`config.mk`:
```
export PLATFORM = ihp-sg13g2
export DESIGN_NAME = disp_scan
export DESIGN_NICKNAME = d
export VERILOG_FILES = /design/src/rtl/disp_scan.sv
export SDC_FILE = /design/constraint.sdc
export NUM_CORES = 1
export LEC_CHECK = 0
export ABC_CLOCK_PERIOD_IN_PS = 1200
export BUFFER_PORTS_ARGS = -buffer_cell sg13g2_buf_4
export CORE_AREA = 18 18 122 125
export CTS_CLUSTER_DIAMETER = 40
export DETAILED_ROUTE_END_ITERATION = 7
export DIE_AREA = 0 0 140 143
export HOLD_SLACK_MARGIN = 0.1
export PLACE_DENSITY = 0.74
export SYNTH_ARGS = -nofsm -noshare
export SYNTH_HDL_FRONTEND = slang
export SYNTH_SLANG_ARGS = --single-unit
```
`constraint.sdc`:
```
create_clock -name clk -period 1.2 [get_ports clk]
set_input_delay 0.24 -clock clk [delete_from_list [all_inputs] [get_ports clk]]
set_output_delay 0.24 -clock clk [all_outputs]
set_load 0.03 [all_outputs]
```
`src/rtl/disp_scan.sv`:
```
// disp_scan: time-multiplexed 4-digit 7-segment scanner.
//
// Snapshots the four digit patterns at the start of each frame. It then walks
// digits 0..3 and gives each digit one slot of REFRESH_CYCLES clocks. The first
// GUARD_CYCLES clocks of every slot are blanked to avoid ghosting.
//
// Ports:
//   clk        system clock
//   rst        synchronous active-low reset
//   en         scan enable; when low, holds the scanner at digit 0 with everything dark
//   blink      blink request (used only when DISP_SCAN_BLINK_EN is defined)
//   segment1   pattern for digit 0 (sec1)
//   segment2   pattern for digit 1 (sec2)
//   segment3   pattern for digit 2 (min1)
//   segment4   pattern for digit 3 (min2)
//   seg_out    shared segment bus (registered)
//   an         active-low one-hot digit anodes (registered)
//   frame_tick one-cycle pulse when a full 4-digit frame completes (registered)
//
// Optional feature: define DISP_SCAN_BLINK_EN to add a free-running blink phase.
// The phase blanks the display while blink is high (BLINK_CYCLES >= 2 is assumed).
module disp_scan #(
  parameter int unsigned REFRESH_CYCLES = 50_000,
  parameter int unsigned GUARD_CYCLES   = 500,
  parameter logic [7:0]  BLANK          = 8'hFF,
  parameter int unsigned BLINK_CYCLES   = 25_000_000
) (
  input  logic       clk,
  input  logic       rst,
  input  logic       en,
  input  logic       blink,
  input  logic [7:0] segment1,
  input  logic [7:0] segment2,
  input  logic [7:0] segment3,
  input  logic [7:0] segment4,
  output logic [7:0] seg_out,
  output logic [3:0] an,
  output logic       frame_tick
);

  localparam int unsigned     CntW   = $clog2(REFRESH_CYCLES);
  localparam logic [CntW-1:0] CntMax = CntW'(REFRESH_CYCLES - 1);
  localparam logic [CntW-1:0] Guard  = CntW'(GUARD_CYCLES);

  logic [CntW-1:0] cnt_q, cnt_d;
  logic [1:0]      idx_q, idx_d;
  logic [7:0]      snap_q [4];
  logic [7:0]      seg_d;
  logic [3:0]      an_d;
  logic            tick_d;
  logic            snap_load;
  logic            blank_force;

  // Frame start: latch all four digits together so a frame never mixes two counts.
  assign snap_load = (cnt_q == '0) && (idx_q == 2'd0);

`ifdef DISP_SCAN_BLINK_EN
  localparam int unsigned      BlkW   = $clog2(BLINK_CYCLES);
  localparam logic [BlkW-1:0]  BlkMax = BlkW'(BLINK_CYCLES - 1);

  logic [BlkW-1:0] blk_cnt_q, blk_cnt_d;
  logic            phase_q, phase_d;

  // Free-running, independent of en, so the blink cadence stays steady.
  always_comb begin
    blk_cnt_d = blk_cnt_q + BlkW'(1);
    phase_d   = phase_q;
    if (blk_cnt_q == BlkMax) begin
      blk_cnt_d = '0;
      phase_d   = ~phase_q;
    end
  end

  always_ff @(posedge clk) begin
    if (!rst) begin
      blk_cnt_q <= '0;
      phase_q   <= 1'b0;
    end else begin
      blk_cnt_q <= blk_cnt_d;
      phase_q   <= phase_d;
    end
  end

  assign blank_force = blink & phase_q;
`else
  logic unused_blink;
  assign unused_blink = blink | (BLINK_CYCLES == 32'd0);
  assign blank_force  = 1'b0;
`endif

  always_comb begin
    cnt_d  = '0;
    idx_d  = 2'd0;
    tick_d = 1'b0;
    an_d   = 4'b1111;
    seg_d  = BLANK;
    if (en) begin
      if (cnt_q == CntMax) begin
        cnt_d  = '0;
        idx_d  = idx_q + 2'd1;
        tick_d = (idx_q == 2'd3);
      end else begin
        cnt_d = cnt_q + CntW'(1);
        idx_d = idx_q;
      end
      if (cnt_q >= Guard) begin
        an_d  = ~(4'b0001 << idx_q);
        seg_d = snap_q[idx_q];
      end
    end
    if (blank_force) begin
      an_d  = 4'b1111;
      seg_d = BLANK;
    end
  end

  always_ff @(posedge clk) begin
    if (!rst) begin
      cnt_q      <= '0;
      idx_q      <= 2'd0;
      snap_q[0]  <= BLANK;
      snap_q[1]  <= BLANK;
      snap_q[2]  <= BLANK;
      snap_q[3]  <= BLANK;
      seg_out    <= BLANK;
      an         <= 4'b1111;
      frame_tick <= 1'b0;
    end else begin
      cnt_q      <= cnt_d;
      idx_q      <= idx_d;
      seg_out    <= seg_d;
      an         <= an_d;
      frame_tick <= tick_d;
      if (snap_load) begin
        snap_q[0] <= segment1;
        snap_q[1] <= segment2;
        snap_q[2] <= segment3;
        snap_q[3] <= segment4;
      end
    end
  end

endmodule
```
`ihp-sg13g2_excerpts/config.mk`:
```
# From ihp-sg13g2/config.mk (excerpt)
# The design's config.mk overrides what is set with ?=.
export DONT_USE_CELLS += \
sg13g2_lgcp_1 \
sg13g2_sighold \
sg13g2_slgcp_1 \
sg13g2_dfrbp_2
export MIN_ROUTING_LAYER    ?= Metal2
export MAX_ROUTING_LAYER    ?= Metal5
```
`ihp-sg13g2_excerpts/tech.lef`:
```
# From ihp-sg13g2/lef/sg13g2_tech.lef (excerpt)
LAYER Metal1
  TYPE ROUTING ;
  DIRECTION HORIZONTAL ;
  PITCH 0.42 ;
  WIDTH 0.16 ;
END Metal1
LAYER Metal2
  TYPE ROUTING ;
  DIRECTION VERTICAL ;
  PITCH 0.48 ;
  WIDTH 0.20 ;
END Metal2
LAYER Metal3
  TYPE ROUTING ;
  DIRECTION HORIZONTAL ;
  PITCH 0.42 ;
  WIDTH 0.20 ;
END Metal3
LAYER Metal4
  TYPE ROUTING ;
  DIRECTION VERTICAL ;
  PITCH 0.48 ;
  WIDTH 0.20 ;
END Metal4
LAYER Metal5
  TYPE ROUTING ;
  DIRECTION HORIZONTAL ;
  PITCH 0.42 ;
  WIDTH 0.20 ;
END Metal5
# From ihp-sg13g2/lef/sg13g2_stdcell.lef (excerpt)
SITE CoreSite
  CLASS CORE ;
  SIZE 0.48 BY 3.78 ;
END CoreSite
```
`ihp-sg13g2_excerpts/setRC.tcl`:
```
# From ihp-sg13g2/setRC.tcl (excerpt)
# kohm/um and pF/um, for estimates until the routed wires are extracted.
set_layer_rc -layer Metal2 -resistance 2.53519E-03 -capacitance 1.69121E-04
set_layer_rc -layer Metal3 -resistance 1.54329E-03 -capacitance 1.82832E-04
set_layer_rc -layer Metal4 -resistance 6.31424E-04 -capacitance 1.66454E-04
set_layer_rc -layer Metal5 -resistance 6.84051E-04 -capacitance 8.57431E-05
set_wire_rc -signal -resistance 2.07259E-03 -capacitance 1.73072E-04
set_wire_rc -clock -resistance 2.48603E-03 -capacitance 1.44812E-04
```
`ihp-sg13g2_excerpts/cells.lib`:
```
/* Excerpt of the cell library that the flow read, with its values unchanged. Cells: for some kinds
   of gate, the type with the most total area after synthesis of run 1. Some cells of the worst
   setup path after synthesis of run 1 are included. Delay tables are given for some arcs of that
   path. Everything else is left out. */
/* ihp-sg13g2/lib/sg13g2_stdcell_typ_1p20V_25C.lib */
library (sg13g2_stdcell_typ_1p20V_25C) {
  delay_model : table_lookup;
  capacitive_load_unit (1,pf);
  leakage_power_unit : "1pW";
  time_unit : "1ns";
  voltage_unit : "1V";
  nom_temperature : 25;
  nom_voltage : 1.2;
  operating_conditions (sg13g2_stdcell_typ_1p20V_25C) {
    process : 1;
    temperature : 25;
    voltage : 1.2;
  }
  lu_table_template (TIMING_DELAY_7x7ds1) {
    variable_1 : input_net_transition;
    variable_2 : total_output_net_capacitance;
  }
  cell (sg13g2_dfrbpq_1) {
    area : 48.9888;
    cell_leakage_power : 510.516;
    pin (Q) {
      direction : "output";
      function : "IQ";
    }
    pin (CLK) {
      direction : "input";
      capacitance : 0.00276968;
    }
    pin (D) {
      direction : "input";
      capacitance : 0.00141962;
    }
    pin (RESET_B) {
      direction : "input";
      capacitance : 0.00508666;
    }
    ff (IQ,IQN) {
      clear : "RESET_B'";
      clocked_on : "CLK";
      next_state : "D";
    }
  }
  cell (sg13g2_mux2_1) {
    area : 18.144;
    cell_leakage_power : 246.339;
    pin (X) {
      direction : "output";
      function : "(!S*A0)+(S*A1)";
    }
    pin (A0) {
      direction : "input";
      capacitance : 0.00278055;
    }
    pin (A1) {
      direction : "input";
      capacitance : 0.00288461;
    }
    pin (S) {
      direction : "input";
      capacitance : 0.00505031;
    }
  }
  cell (sg13g2_nand2b_1) {
    area : 9.072;
    cell_leakage_power : 128.618;
    pin (Y) {
      direction : "output";
      function : "!(!A_N*B)";
    }
    pin (A_N) {
      direction : "input";
      capacitance : 0.00224218;
    }
    pin (B) {
      direction : "input";
      capacitance : 0.00302537;
    }
  }
  cell (sg13g2_nor2_1) {
    area : 7.2576;
    pin (Y) {
      direction : "output";
      function : "!(A+B)";
      timing () {
        related_pin : "A";
        timing_sense : negative_unate;
        timing_type : combinational;
        cell_fall (TIMING_DELAY_7x7ds1) {
          index_1 ("0.0186, 0.0966, 0.174, 0.3294, 0.6408, 1.263, 2.5074");
          index_2 ("0.001, 0.0234, 0.039, 0.0648, 0.108, 0.18, 0.3");
          values ( \
            "0.025147, 0.0766595, 0.111257, 0.168277, 0.263659, 0.422567, 0.687349", \
            "0.0514367, 0.123247, 0.160424, 0.218452, 0.313842, 0.472716, 0.7375", \
            "0.0665129, 0.158645, 0.202051, 0.265063, 0.362905, 0.521918, 0.786488", \
            "0.0866908, 0.21205, 0.267323, 0.343777, 0.45335, 0.618683, 0.883989", \
            "0.113926, 0.290583, 0.365769, 0.466, 0.602317, 0.793894, 1.07699", \
            "0.148626, 0.400171, 0.507214, 0.64446, 0.829718, 1.07396, 1.41199", \
            "0.191444, 0.541828, 0.697173, 0.897456, 1.15292, 1.49153, 1.93182" \
          );
        }
      }
    }
    pin (A) {
      direction : "input";
      capacitance : 0.00304068;
    }
    pin (B) {
      direction : "input";
      capacitance : 0.00291906;
    }
  }
  cell (sg13g2_o21ai_1) {
    area : 9.072;
    pin (Y) {
      direction : "output";
      function : "!((A1+A2)*B1)";
      timing () {
        related_pin : "A2";
        timing_sense : negative_unate;
        timing_type : combinational;
        cell_rise (TIMING_DELAY_7x7ds1) {
          index_1 ("0.0186, 0.0966, 0.174, 0.3294, 0.6408, 1.263, 2.5074");
          index_2 ("0.001, 0.0234, 0.039, 0.0648, 0.108, 0.18, 0.3");
          values ( \
            "0.0584838, 0.216364, 0.323736, 0.501108, 0.797254, 1.29094, 2.11355", \
            "0.0878974, 0.251992, 0.359716, 0.537206, 0.834034, 1.32767, 2.1505", \
            "0.108542, 0.286795, 0.394957, 0.572486, 0.869307, 1.3633, 2.186", \
            "0.138326, 0.351492, 0.466028, 0.646014, 0.942668, 1.43697, 2.25916", \
            "0.182284, 0.454787, 0.590403, 0.787454, 1.09313, 1.58775, 2.4096", \
            "0.246029, 0.602823, 0.773941, 1.01491, 1.36082, 1.8818, 2.7062", \
            "0.341258, 0.812032, 1.03885, 1.34698, 1.78162, 2.39048, 3.28783" \
          );
        }
      }
    }
    pin (A1) {
      direction : "input";
      capacitance : 0.00337155;
    }
    pin (A2) {
      direction : "input";
      capacitance : 0.0033406;
    }
    pin (B1) {
      direction : "input";
      capacitance : 0.00320963;
    }
  }
}
```
Yosys cells after proc, flatten, opt, wreduce, memory -nomap -nowiden --
Memories as Yosys holds them, arrays and structs flattened. A register that Yosys moved wholly into a read port is not among the register bits. Index checks and enable logic that the tools add are counted.
Word-level totals: register bits after elaboration 23, latch bits 0, bits in writable memories 32, ROM bits 0, bits of input ports 36, output and inout bits 13, logic and storage cells 34, memories 1
Memory list:
- snap_q | words 4, bits a word 8, rd ports 1, clocked after memory_dff 1, write ports 4, RTL line 47 | logic [7:0] snap_q [4];
Cells by class: add/subtract/negate cells 2, $mul 0, divide/modulo/power cells 0, $lt $le $gt $ge 1, equal/unequal tests 2, shift-type cells 1, multiplexer cells 8, bitwise operators 7, reduce and logical (&&, ||, !) cells 8
Operators by type and width (count):
- 2-to-1 mux 8 bit | 4
- adder 16 x 1 -> 16 bit, second input constant | 1
- equality test 16 bit, second input constant | 1
- >= comparator 16 x 9 -> 1 bit, second input constant | 1
- zero test 16 bit | 1
- AND reduction 3 bit | 2
- 2-to-1 mux 1 bit | 4
- inverter 4 bit | 1
- bitwise OR 1 bit | 4
- left shift 1 x 2 -> 4 bit, first input constant | 1
- OR reduction 3 bit | 1
- adder 2 x 1 -> 2 bit, second input constant | 1
- equality test 2 bit, second input constant | 1
- zero test 2 bit | 1
- inverter 1 bit | 2
- AND reduction 2 bit | 1
- logical AND 1 bit | 1
- zero test 1 bit | 1

Depth between registers and ports, before layout --
Gate-level depths: netlist of run 1.
depth after elaboration 6, gate-level depth with buffers 7, mapped depth without buffers 4

Worst setup path after synthesis of run 1 --
No wires, ideal clock.
path type reg-to-reg, start reg cnt_q[9], end reg cnt_q[11], setup time 119 ps, data arrival time 942 ps, data required time 1081 ps, setup slack 138 ps, cell stages (with the launch flop) 6, buffers on the path 1, clock period less this slack 1062 ps, cells stage by stage dfrbpq_1 and4_1 nand4_1 o21ai_1 buf_4 nor2_1
On the way: word-level cells in the longest chain between the ends 2, elaborated cells on any way between the ends 3, those cells by class add/sub: 1; eq/ne: 1; reduce/logical: 1
RTL lines:
- from (decl) | RTL line 45 | logic [CntW-1:0] cnt_q, cnt_d;
- from (signal assigned) | RTL line 129 | cnt_q <= cnt_d;
- parallel branches: the longest is 2 deep, another holds adder 16 x 1 -> 16 bit
Parallel ways; which one is timed is not known. A chain may end at the register's enable or synchronous reset.

Worst setup path in the final report of run 1 --
start reg cnt_q[13], end reg idx_q[1]
On the way: word-level cells in the longest chain between the ends 1
RTL lines:
- equality test 16 bit | RTL line 98 | if (cnt_q == CntMax) begin
- to (signal assigned) | RTL line 130 | idx_q <= idx_d;
- to (decl) | RTL line 46 | logic [1:0] idx_q, idx_d;
Every way passes these cells.

Use of the excerpt's cells after synthesis of run 1 --
Instances and area:
- dfrbpq_1 | count 63, total area 3086.3 µm²
- mux2_1 | count 33, total area 598.8 µm²
- nand2b_1 | count 32, total area 290.3 µm²
- nor2_1 | count 22, total area 159.7 µm²
- o21ai_1 | count 3, total area 27.2 µm²
- other types (19) | count 98, total area 1261.0 µm²
- total | count 251, total area 5423.2 µm²

Worst setup path after synthesis of run 1, arc by arc --
No wires, ideal clock.
Start of the path: path type reg-to-reg, clock arrival at the launching flip-flop 0.0000 ns
Arc by arc:
- dfrbpq_1 | timing arc CLK to Q, edge in and out rise to rise, slew at the input 0.0000 ns, load 0.0260 pF, arc delay 0.2196 ns, arrival at the output 0.2196 ns
- and4_1 | timing arc C to X, edge in and out rise to rise, slew at the input 0.1134 ns, load 0.0031 pF, arc delay 0.1766 ns, arrival at the output 0.3962 ns
- nand4_1 | timing arc D to Y, edge in and out rise to fall, slew at the input 0.0406 ns, load 0.0114 pF, arc delay 0.1733 ns, arrival at the output 0.5695 ns
- o21ai_1 | timing arc A2 to Y, edge in and out fall to rise, slew at the input 0.1688 ns, load 0.0099 pF, arc delay 0.1775 ns, arrival at the output 0.7470 ns
- buf_4 | timing arc A to X, edge in and out rise to rise, slew at the input 0.1505 ns, load 0.0301 pF, arc delay 0.1578 ns, arrival at the output 0.9048 ns
- nor2_1 | timing arc A to Y, edge in and out rise to fall, slew at the input 0.0519 ns, load 0.0014 pF, arc delay 0.0375 ns, arrival at the output 0.9423 ns
End of the path: data arrival time 0.9423 ns, data required time 1.0807 ns, setup slack 0.1384 ns

==> load_flow_metrics.sql, run 1 <==
INSERT INTO impl_metrics (metric_group, metric, value, unit) VALUES
('cts', 'cts-root-to-sink-buffers', '2', ''),
('cts', 'clock_insertion_delay_at_the_later_pin_of_the_skew_report', '0.33', 'ns'),
('route', 'routed_wl', '9.78', 'mm'),
('route', 'via_per_inst', '5.11', ''),
('floorplan', 'die_height', '143', 'um'),
('critical_path', 'setup.worst_path.end_class', 'flop', ''),
('grt', 'number_of_global_route_vias_before_repair', '2343', ''),
('pwr', 'power_frac_seq', '59.7', '%'),
('floorplan', 'starting_density_of_the_core', '49.4', '%'),
('synthesis', 'yosysUniqueCellTypes', '24', ''),
('critical_path', 'path_delay_family', 'simple AND/OR/NAND/NOR gates', ''),
('critical_path', 'critPathSlowestCell', 'nor4_2', ''),
('critical_path', 'critPathRequiredTime', '1.41', 'ns'),
('pwr', 'power_density', '619', 'nW/um2'),
('final_layout', 'final_design_area_no_fill', '7770', 'um2'),
('final_layout', 'layout.filler_cells', '481', ''),
('min_path', 'holdCritPathClass', 'primary input to flop', ''),
('critical_path', 'worst-path-stages', '6', ''),
('final_layout', 'area_growth', '43.2', '%'),
('cts', 'cts_root_buf', 'buf_4', ''),
('final_layout', 'final_layout_size_suffix_gt1_share', '20.0', '%'),
('final_layout', 'antenna-diode-count', '0', ''),
('placement', 'placedInstanceArea', '6730', 'um2'),
('critical_path', 'timing.critical_path.from', 'cnt_q[13]$_SDFF_PP0_', ''),
('critical_path', 'critical_path.cell_chain', 'nor4_2, buf_1, nand4_1, buf_2, nor3_2, mux2_1', ''),
('floorplan', 'tapCellCount', '0', ''),
('sta', 'worst_pin_slew', '0.249', 'ns'),
('synthesis', 'seq_area_frac_synth', '56.9', '%'),
('critical_path', 'worst_r2r_endpoint', 'idx_q[1]$_SDFFE_PN0P_', ''),
('critical_path', 'timing.critical_path.slowest_cell_delay', '0.20', 'ns'),
('cts', 'clkTransAtPathRegs', '0.03', 'ns'),
('pwr', 'max-vdd-ir-drop', '12400', 'uV'),
('pwr', 'design_power_total', '4810', 'uW'),
('floorplan', 'die_w', '140', 'um'),
('synthesis', 'yosysWarnings', '1', ''),
('sta', 'fin_crit_share', '96.8', '%'),
('sta', 'rsz0062_at_grt', 'true', ''),
('cts', 'clkSinkCount', '63', ''),
('synthesis', 'synthesis.area_per_instance', '21.6', 'um2'),
('pwr', 'power.internal', '4110', 'uW'),
('outcome', 'status', 'complete, but fails checks', ''),
('critical_path', 'cp-endpoint', 'idx_q[1]$_SDFFE_PN0P_', ''),
('sta', 'finalSetupViolCount', '0', ''),
('floorplan', 'coreArea', '11000', 'um2'),
('floorplan', 'cell_row_count', '28', ''),
('grt', 'number_of_antenna_violations_at_the_first_check_in_global_routing', '0', ''),
('cts', 'ctsHtreeMaxLevel', '4', ''),
('route', 'vias', '2247', ''),
('floorplan', 'ios', '49', ''),
('cts', 'clock_tree_from_tritoncts', 'done', ''),
('placement', 'placement.io_buffers', '47', ''),
('route', 'drcViolationCount', '0', ''),
('sta', 'worst_clock_skew', '0.00282', 'ns'),
('cts', 'cts_inserted_buffers', '17', ''),
('route', 'initial_drc_count', '121', ''),
('pwr', 'clock_power_share', '32.2', '%'),
('final_layout', 'multi_input_comb_area', '2210', 'um2'),
('critical_path', 'worstSetupStartpointType', 'flop', ''),
('critical_path', 'path_buf_inv', '2', ''),
('placement', 'detailed_place_hpwl', '7.03', 'mm'),
('route', 'detail-route-antenna-nets', '0', ''),
('placement', 'gp_congestion', '0.492', ''),
('pwr', 'net-switching-power', '701', 'uW'),
('sta', 'timing.final.max_slew_violations', '0', ''),
('sta', 'finalSetupTns', '0', 'ns'),
('sta', 'fanout_violations', '1', ''),
('pwr', 'combPwrFrac', '8.1', '%'),
('critical_path', 'critical_path.reg2reg.startpoint', 'cnt_q[13]$_SDFF_PP0_', ''),
('pwr', 'static-leakage-power', '0.262', 'uW'),
('final_layout', 'reg_area', '3090', 'um2'),
('outcome', 'failed_checks', 'max-fanout violations', '');
## final cells by class
type / count / area share, %
tie: 63 / 5.89
clock buffer: 17 / 5.05
sequential: 63 / 39.8
multi-input combinational: 169 / 28.4
clock inverter: 1 / 0.0701
inverter: 3 / 0.210
timing repair buffer: 124 / 20.6
## stage by stage
stage	hold WS (ns)	worst slack, ns	std cells
floorplan	0.306	0.138	313
global placement	0.329	-0.00599	385
detailed placement	0.334	-0.0652	385
CTS	0.101	-0.00878	424
global route	0.101	-0.0587	440
finish	0.119	0.0388	440
## Yosys cell counts, drive strengths merged
| cell | n | area share, % |
|---|---|---|
| o21ai | 3 | 0.50 |
| mux2 | 33 | 11 |
| nor2 | 22 | 2.9 |
| nor3 | 6 | 1.0 |
| and4 | 2 | 0.54 |
| tiehi | 1 | 0.13 |
| xor2 | 3 | 0.80 |
| or4 | 1 | 0.27 |
| or3 | 3 | 0.70 |
| nand2 | 10 | 1.3 |
| nand3b | 1 | 0.23 |
| mux4 | 8 | 5.6 |
| xnor2 | 12 | 3.2 |
| nor4 | 9 | 2.0 |
| dfrbpq | 63 | 57 |
| or2 | 10 | 1.7 |
| nand2b | 32 | 5.4 |
| nand4 | 8 | 1.6 |
| inv | 3 | 0.30 |
| buf | 15 | 2.8 |
| nand3 | 4 | 0.67 |
| and2 | 2 | 0.33 |
## routing by layer
layer   GRT usage [%]  wire [um]  vias up
Metal5              0          0        -
Metal4         0.0482        241        0
Metal3           10.0       3920       32
Metal2           18.7       5620      975
Metal1              -          -     1240
## how the worst min path moves through the flow
stage	from	to	slack, ns	cells past startpoint
final	segment2[2]	snap_q[1][2]$_SDFFCE_PN1P_	0.12	2
after global routing	segment2[2]	snap_q[1][2]$_SDFFCE_PN1P_	0.10	2
after CTS	segment4[4]	snap_q[3][4]$_SDFFCE_PN1P_	0.10	2
after detailed placement	cnt_q[0]$_SDFF_PP0_	cnt_q[0]$_SDFF_PP0_	0.33	1
after global placement	cnt_q[0]$_SDFF_PP0_	cnt_q[0]$_SDFF_PP0_	0.33	1
after floorplan	cnt_q[0]$_SDFF_PP0_	cnt_q[0]$_SDFF_PP0_	0.31	1
## placed cells by master, fill, tap and decap left out
cell	instances
tiehi	63
dfrbpq_1	61
buf_4	51
buf_1	36
mux2_1	33
nand2b_1	32
dlygate4sd3_1	29
buf_8	20
nor2_1	18
xnor2_1	12
or2_1	10
nand2_1	9
mux4_1	8
nand4_1	8
nor4_1	7
buf_2	5
nor3_1	4
nand3_1	4
inv_1	4
nor2_2	4
o21ai_1	3
xor2_1	3
nor4_2	2
nor3_2	2
and2_1	2
and4_1	2
or3_1	2
dfrbpq_2	2
nand2_2	1
or3_2	1
or4_1	1
nand3b_1	1
## worst reg2reg max path: stages (launching register included)
cell      delay, ns
dfrbpq_2       0.18
nor4_2         0.20
buf_1          0.12
nand4_1        0.16
buf_2          0.14
nor3_2         0.08
mux2_1         0.17
## cells by family (layout without fill, tap and decap cells)
kind of cell	count (synthesis)	count (layout)	share of synthesized area, %
AO/OA/AOI/OAI	3	3	0.502
multiplexers	41	41	16.7
flip-flops	63	63	56.9
buffers and inverters	18	145	3.11
AND/OR/NAND/NOR	110	110	18.7
XOR/XNOR	15	15	4.01
other	1	63	0.134
## state kept, by name (all words and copies together), names as in the netlist
register / flops
an: 4
cnt_q: 16
frame_tick: 1
idx_q: 2
seg_out: 8
snap_q: 32
## power groups by stage
stage | Combinational, uW | Clock [uW] | Sequential [uW]
finish | 387 | 1550 | 2870
global route | 419 | 1670 | 2880
CTS | 341 | 1590 | 2870
detailed placement | 299 | 0 | 2890
global placement | 291 | 0 | 2890
floorplan | 207 | 0 | 2880
## what timing repair did
action                     4_1_cts  5_1_grt
setup buffers                    2        6
setup endpoints to repair       29       50
hold endpoints to repair        19       10
hold buffers                    19       10
pin swaps                        1        8
resized for setup                1       18
No activity file was read; power rests on OpenSTA's default activity.
==> run 2, diff against run 1 <==
Settings changed: GPL_TIMING_DRIVEN set to 0.
==> run 2 against run 1 <==
Net effect: the flow finishes with violations (max-fanout violations, negative setup slack); via count grew 5.0%; critical path depth grew 1; critical endpoint is now snap_q[0][6]$_SDFFCE_PN1P_; first-iteration DRC count grew 77%; largest power group unchanged; maximum frequency shrank 4.3%; worst hold slack lost 0.0044 ns; register-to-register slack lost 0.05 ns; combinational power grew 20%; total power grew 2.5%; clock power is essentially flat.
==> load_flow_metrics.sql, run 2 (synthesis results as in run 1) <==
INSERT INTO impl_metrics (metric_group, metric, value, unit) VALUES
('outcome', 'status', 'complete, but fails checks', ''),
('outcome', 'failed_checks', 'max-fanout violations, negative setup slack', ''),
('critical_path', 'worst-path-max-fanout', '8', ''),
('final_layout', 'reg_area', '3100', 'um2'),
('floorplan', 'ios', '49', ''),
('critical_path', 'critical_path_arrival', '1.43', 'ns'),
('cts', 'clkSinkCount', '63', ''),
('critical_path', 'setup.worst_path.end_class', 'flop', ''),
('final_layout', 'final_common_cell', 'tiehi', ''),
('final_layout', 'reg.largest.list', 'snap_q (32), cnt_q (16), seg_out (8)', ''),
('placement', 'detailed_place_hpwl', '7.16', 'mm'),
('route', 'routed_wl', '11.0', 'mm'),
('sta', 'rsz0062_at_grt', 'true', ''),
('cts', 'cts-root-to-sink-buffers', '2', ''),
('final_layout', 'antenna-diode-count', '0', ''),
('cts', 'cts_root_buf', 'buf_4', ''),
('run', 'maxCapViolations', '0', ''),
('route', 'initial_drc_count', '214', ''),
('sta', 'worst_clock_skew', '0.00609', 'ns'),
('route', 'via_per_inst', '5.33', ''),
('floorplan', 'tapCellCount', '0', ''),
('cts', 'ctsHtreeMaxLevel', '4', ''),
('pwr', 'max-vdd-ir-drop', '8150', 'uV'),
('placement', 'placement.io_buffers', '46', ''),
('critical_path', 'worstSetupStartpointType', 'flop', ''),
('final_layout', 'nets', '480', ''),
('floorplan', 'fp.dieArea', '20000', 'um2'),
('final_layout', 'final_layout_size_suffix_gt1_share', '23.0', '%'),
('route', 'first_pass_iters', '4', ''),
('critical_path', 'critPathRequiredTime', '1.41', 'ns'),
('final_layout', 'regMostFlops', 'snap_q', ''),
('cts', 'clock_insertion_delay_at_the_later_pin_of_the_skew_report', '0.34', 'ns'),
('grt', 'number_of_antenna_violations_at_the_first_check_in_global_routing', '0', ''),
('route', 'vias', '2359', ''),
('final_layout', 'multi_input_comb_area', '2210', 'um2'),
('sta', 'period_minus_slack', '1.21', 'ns'),
('route', 'detail_route.wl_per_cell', '24.8', 'um'),
('pwr', 'static-leakage-power', '0.254', 'uW'),
('grt', 'track_usage', '7.63', '%'),
('final_layout', 'largest_reg_flops', '32', ''),
('sta', 'fanout_violations', '1', ''),
('floorplan', 'die_w', '140', 'um'),
('pwr', 'power_density', '608', 'nW/um2'),
('sta', 'finalHoldViolCount', '0', ''),
('final_layout', 'mostFrequentLayoutCells', 'tiehi, dfrbpq_1, buf_4, mux2_1, nand2b_1', ''),
('sta', 'timing.final.max_slew_violations', '0', ''),
('sta', 'finalSetupViolCount', '8', ''),
('final_layout', 'area_growth', '49.4', '%'),
('sta', 'fmax', '824', 'MHz'),
('sta', 'fin_crit_share', '101', '%'),
('cts', 'clkTransAtPathRegs', '0.03', 'ns'),
('route', 'drcViolationCount', '0', ''),
('critical_path', 'crit_type', 'flop to flop', ''),
('grt', 'grt_overflow_total', '0', ''),
('final_layout', 'util_after_layout', '73.8', '%'),
('placement', 'gp_congestion', '0.491', ''),
('floorplan', 'die_height', '143', 'um'),
('pwr', 'design_power_total', '4930', 'uW'),
('sta', 'final_critical_path_setup_slack', '-0.0138', 'ns'),
('grt', 'number_of_global_route_vias_before_repair', '2393', ''),
('floorplan', 'cell_row_count', '28', ''),
('route', 'detail-route-antenna-nets', '0', ''),
('sta', 'worst_pin_slew', '0.273', 'ns'),
('min_path', 'holdCritPathClass', 'primary input to flop', ''),
('floorplan', 'coreArea', '11000', 'um2'),
('cts', 'clock_tree_from_tritoncts', 'done', ''),
('final_layout', 'layout.filler_cells', '450', ''),
('floorplan', 'starting_density_of_the_core', '49.4', '%'),
('sta', 'slew_headroom', '89.1', '%'),
('cts', 'cts_inserted_buffers', '17', ''),
('grt', 'grt_start_max_net_pins', '17', ''),
('grt', 'grt_first_pass_wirelength', '16.1', 'mm');
-- run 2: power by group --
part / switching [uW] / internal, uW
clock: 578 / 1010
combinational: 140 / 326
sequential: 39.5 / 2840
total: 757 / 4170
-- run 2: layout make-up --
class,instances,share of cell area [%]
clock buffers,17,4.84
clock inverters,1,0.0672
plain buffers,15,3.20
tie cells,63,5.64
inverters,3,0.202
multi-input cells,169,27.3
repair buffers,112,20.4
flip-flops and latches,63,38.3
-- run 2: path summary, 6_finish.rpt --
path / start / endpoint / slack (ns) / cells after the start
worst max register to register: cnt_q[11]$_SDFF_PP0_ / snap_q[0][6]$_SDFFCE_PN1P_ / -0.01 / 7
worst min-delay path: segment1[2] / snap_q[0][2]$_SDFFCE_PN1P_ / 0.11 / 2
worst min register to register: cnt_q[0]$_SDFF_PP0_ / cnt_q[0]$_SDFF_PP0_ / 0.30 / 1
worst max-delay path: cnt_q[11]$_SDFF_PP0_ / snap_q[0][6]$_SDFFCE_PN1P_ / -0.01 / 7
-- run 2: what timing repair did --
item,4_1_cts,5_1_grt
setup buffers,9,17
gates cloned,0,0
hold buffers,26,5
setup endpoints to repair,44,53
hold endpoints to repair,26,5
resized for setup,21,33
pin swaps,4,10
-- run 2: per-stage QoR --
step	area [um2]	worst slack (ns)	hold slack (ns)	instances	setup TNS (ns)
5_1_grt	8100	-0.0922	0.101	443	-3.44
6_report	8100	-0.0138	0.114	443	-0.0384
2_1_floorplan	5870	0.138	0.306	313	0
4_1_cts	7600	0.00101	0.101	424	0
3_5_place_dp	6630	-0.286	0.343	371	-7.62
3_3_place_gp	6540	-0.0788	0.333	359	-1.17
-- run 2: metal layers --
metal   share of wire [%]  track usage [%]  wire length (um)
Metal5                  0                0                 0
Metal4                3.2           0.0964               349
Metal3                 38             10.3              4210
Metal2                 59             21.8              6430
-- run 2: worst max-delay path, stage by stage (launching register included) --
cell	delay (ns)
dfrbpq_2	0.19
nor4_2	0.22
nand2_2	0.10
or3_1	0.18
buf_8	0.10
buf_16	0.08
buf_16	0.08
mux2_1	0.13
==> run 3, diff against run 2 <==
Settings changed: CORE_AREA 18 18 122 125 to 18 18 134 114, CTS_CLUSTER_DIAMETER 40 to not set, DIE_AREA 0 0 140 143 to 0 0 152 132.
==> run 3 against run 2 <==
Net effect: the run still ends with max-fanout violations, negative setup slack unresolved; worst setup slack worse by 0.016 ns; clock power about the same; maximum frequency down 1.3%; flip-flop and latch count unchanged; core utilization down 0.53 points; final area down 1.1%; global-route usage down 0.73 points; non-clock buffer count up 2; first-iteration DRC count down 34%; largest cell class unchanged.
==> load_flow_metrics.sql, run 3 (synthesis results as in run 1) <==
INSERT INTO impl_metrics (metric_group, metric, value, unit) VALUES
('cts', 'clock_insertion_delay_at_the_later_pin_of_the_skew_report', '0.33', 'ns'),
('cts', 'clkSinkCount', '63', ''),
('sta', 'worst_clock_skew', '0.00468', 'ns'),
('sta', 'timing.final.max_slew_violations', '0', ''),
('final_layout', 'final_layout_size_suffix_gt1_share', '23.6', '%'),
('critical_path', 'timing.critical_path.slowest_cell_delay', '0.22', 'ns'),
('critical_path', 'critPathRequiredTime', '1.41', 'ns'),
('floorplan', 'die_height', '132', 'um'),
('floorplan', 'ios', '49', ''),
('critical_path', 'critPathSlowestCell', 'dfrbpq_1', ''),
('cts', 'clock_tree_from_tritoncts', 'done', ''),
('sta', 'worst_pin_slew', '0.266', 'ns'),
('min_path', 'holdCritPathClass', 'primary input to flop', ''),
('sta', 'finalHoldViolCount', '0', ''),
('critical_path', 'setup.worst_path.end_class', 'flop', ''),
('critical_path', 'path_delay_family', 'buffers and inverters', ''),
('final_layout', 'reg.largest.list', 'snap_q (32), cnt_q (16), seg_out (8)', ''),
('floorplan', 'fp.dieArea', '20100', 'um2'),
('route', 'first_pass_iters', '4', ''),
('cts', 'cts_root_buf', 'buf_4', ''),
('cts', 'clkTransAtPathRegs', '0.03', 'ns'),
('route', 'drcViolationCount', '0', ''),
('sta', 'slew_headroom', '89.4', '%'),
('grt', 'grt_start_max_net_pins', '17', ''),
('final_layout', 'regMostFlops', 'snap_q', ''),
('route', 'dr_wl_metal3', '4.30', 'mm'),
('final_layout', 'largest_reg_flops', '32', ''),
('final_layout', 'antenna-diode-count', '0', ''),
('grt', 'grt_overflow_total', '0', ''),
('grt', 'grt_first_pass_wirelength', '15.2', 'mm'),
('pwr', 'max-vdd-ir-drop', '12300', 'uV'),
('cts', 'cts-root-to-sink-buffers', '2', ''),
('sta', 'fin_crit_share', '102', '%'),
('sta', 'final_critical_path_setup_slack', '-0.0297', 'ns'),
('outcome', 'status', 'complete, but fails checks', ''),
('grt', 'number_of_antenna_violations_at_the_first_check_in_global_routing', '0', ''),
('route', 'metal4_length', '485', 'um'),
('critical_path', 'worstSetupStartpointType', 'flop', ''),
('sta', 'fanout_violations', '1', ''),
('placement', 'place_worst_setup_slack', '-0.222', 'ns'),
('cts', 'ctsHtreeMaxLevel', '4', ''),
('route', 'initial_drc_count', '142', ''),
('route', 'detail_route.wl_per_cell', '24.1', 'um'),
('outcome', 'failed_checks', 'max-fanout violations, negative setup slack', ''),
('critical_path', 'critical_path.cell_chain', 'nor4_2, buf_2, nand2_2, or3_1, buf_8, buf_4, buf_16, mux2_1', ''),
('pwr', 'power_density', '607', 'nW/um2'),
('floorplan', 'cell_row_count', '25', ''),
('floorplan', 'die_w', '152', 'um'),
('route', 'via_per_inst', '5.28', ''),
('cts', 'cts_inserted_buffers', '17', ''),
('critical_path', 'crit_type', 'flop to flop', ''),
('final_layout', 'util_after_layout', '73.3', '%'),
('sta', 'fmax', '813', 'MHz'),
('floorplan', 'tapCellCount', '0', ''),
('pwr', 'static-leakage-power', '0.257', 'uW'),
('grt', 'number_of_global_route_vias_before_repair', '2349', ''),
('route', 'vias', '2351', ''),
('placement', 'placement.io_buffers', '46', ''),
('route', 'detailed_routing_wirelength_on_metal2', '5.91', 'mm'),
('run', 'maxCapViolations', '0', ''),
('critical_path', 'worst-path-max-fanout', '8', ''),
('route', 'detail-route-antenna-nets', '0', ''),
('final_layout', 'mostFrequentLayoutCells', 'tiehi, buf_4, dfrbpq_1, mux2_1', ''),
('final_layout', 'final_common_cell', 'tiehi', ''),
('critical_path', 'path_buf_inv', '4', ''),
('sta', 'finalSetupViolCount', '24', ''),
('final_layout', 'nets', '482', ''),
('route', 'routed_wl', '10.7', 'mm'),
('final_layout', 'area_growth', '47.7', '%'),
('placement', 'detailed_place_hpwl', '6.96', 'mm'),
('grt', 'track_usage', '6.90', '%'),
('placement', 'gp_congestion', '0.486', ''),
('floorplan', 'coreArea', '10900', 'um2'),
('sta', 'rsz0062_at_grt', 'true', ''),
('critical_path', 'critical_path_arrival', '1.44', 'ns'),
('sta', 'period_minus_slack', '1.23', 'ns'),
('floorplan', 'starting_density_of_the_core', '49.6', '%');
[run 3: per-stage QoR]
stage | cell area (um2) | setup TNS [ns] | power [uW] | std cells | hold WS [ns]
after floorplan | 5870 | 0 | 3090 | 313 | 0.306
after global placement | 6540 | -1.16 | 3180 | 359 | 0.332
after detailed placement | 6630 | -6.94 | 3200 | 371 | 0.340
after CTS | 7590 | 0 | 4840 | 423 | 0.101
after global routing | 8010 | -1.74 | 5030 | 445 | 0.216
final | 8010 | -0.432 | 4860 | 445 | 0.223
[run 3: worst paths after layout]
| path | start | to | slack (ns) | cells past startpoint |
|---|---|---|---|---|
| setup / recovery | cnt_q[10]$_SDFF_PP0_ | snap_q[0][5]$_SDFFCE_PN1P_ | -0.03 | 8 |
| hold / removal | en | cnt_q[0]$_SDFF_PP0_ | 0.22 | 3 |
| setup reg to reg | cnt_q[10]$_SDFF_PP0_ | snap_q[0][5]$_SDFFCE_PN1P_ | -0.03 | 8 |
| hold reg to reg | cnt_q[0]$_SDFF_PP0_ | cnt_q[0]$_SDFF_PP0_ | 0.31 | 1 |
[run 3: worst min-delay path, cell delays in order]
cell     delay (ns)
buf_4          0.06
nand2_1        0.15
nor2_1         0.06
[run 3: what timing repair did]
action | in CTS | in global routing
endpoints found under the hold margin | 26 | 6
gates resized for setup | 20 | 30
pin swaps | 5 | 9
hold buffers | 26 | 6
endpoints found under the setup margin | 43 | 42
setup buffers | 8 | 16
[run 3: power breakdown]
group | internal [uW] | switching, uW
logic | 291 | 129
registers | 2840 | 40.3
clock network | 1000 | 558
[run 3: final cells by class]
type / count / area [um2]
Multi-Input combinational cell: 169 / 2230
Inverter: 3 / 16.3
Tie cell: 63 / 457
Clock buffer: 17 / 392
Sequential cell: 63 / 3110
Fill cell: 433 / 2920
Timing Repair Buffer: 114 / 1620
Clock inverter: 1 / 5.44
Buffer: 15 / 183
[run 3: routing by layer]
| metal | track usage [%] | share of wire (%) |
|---|---|---|
| Metal5 | 0 | 0.17 |
| Metal4 | 0.0925 | 4.5 |
| Metal3 | 10.9 | 40 |
| Metal2 | 17.5 | 55 |
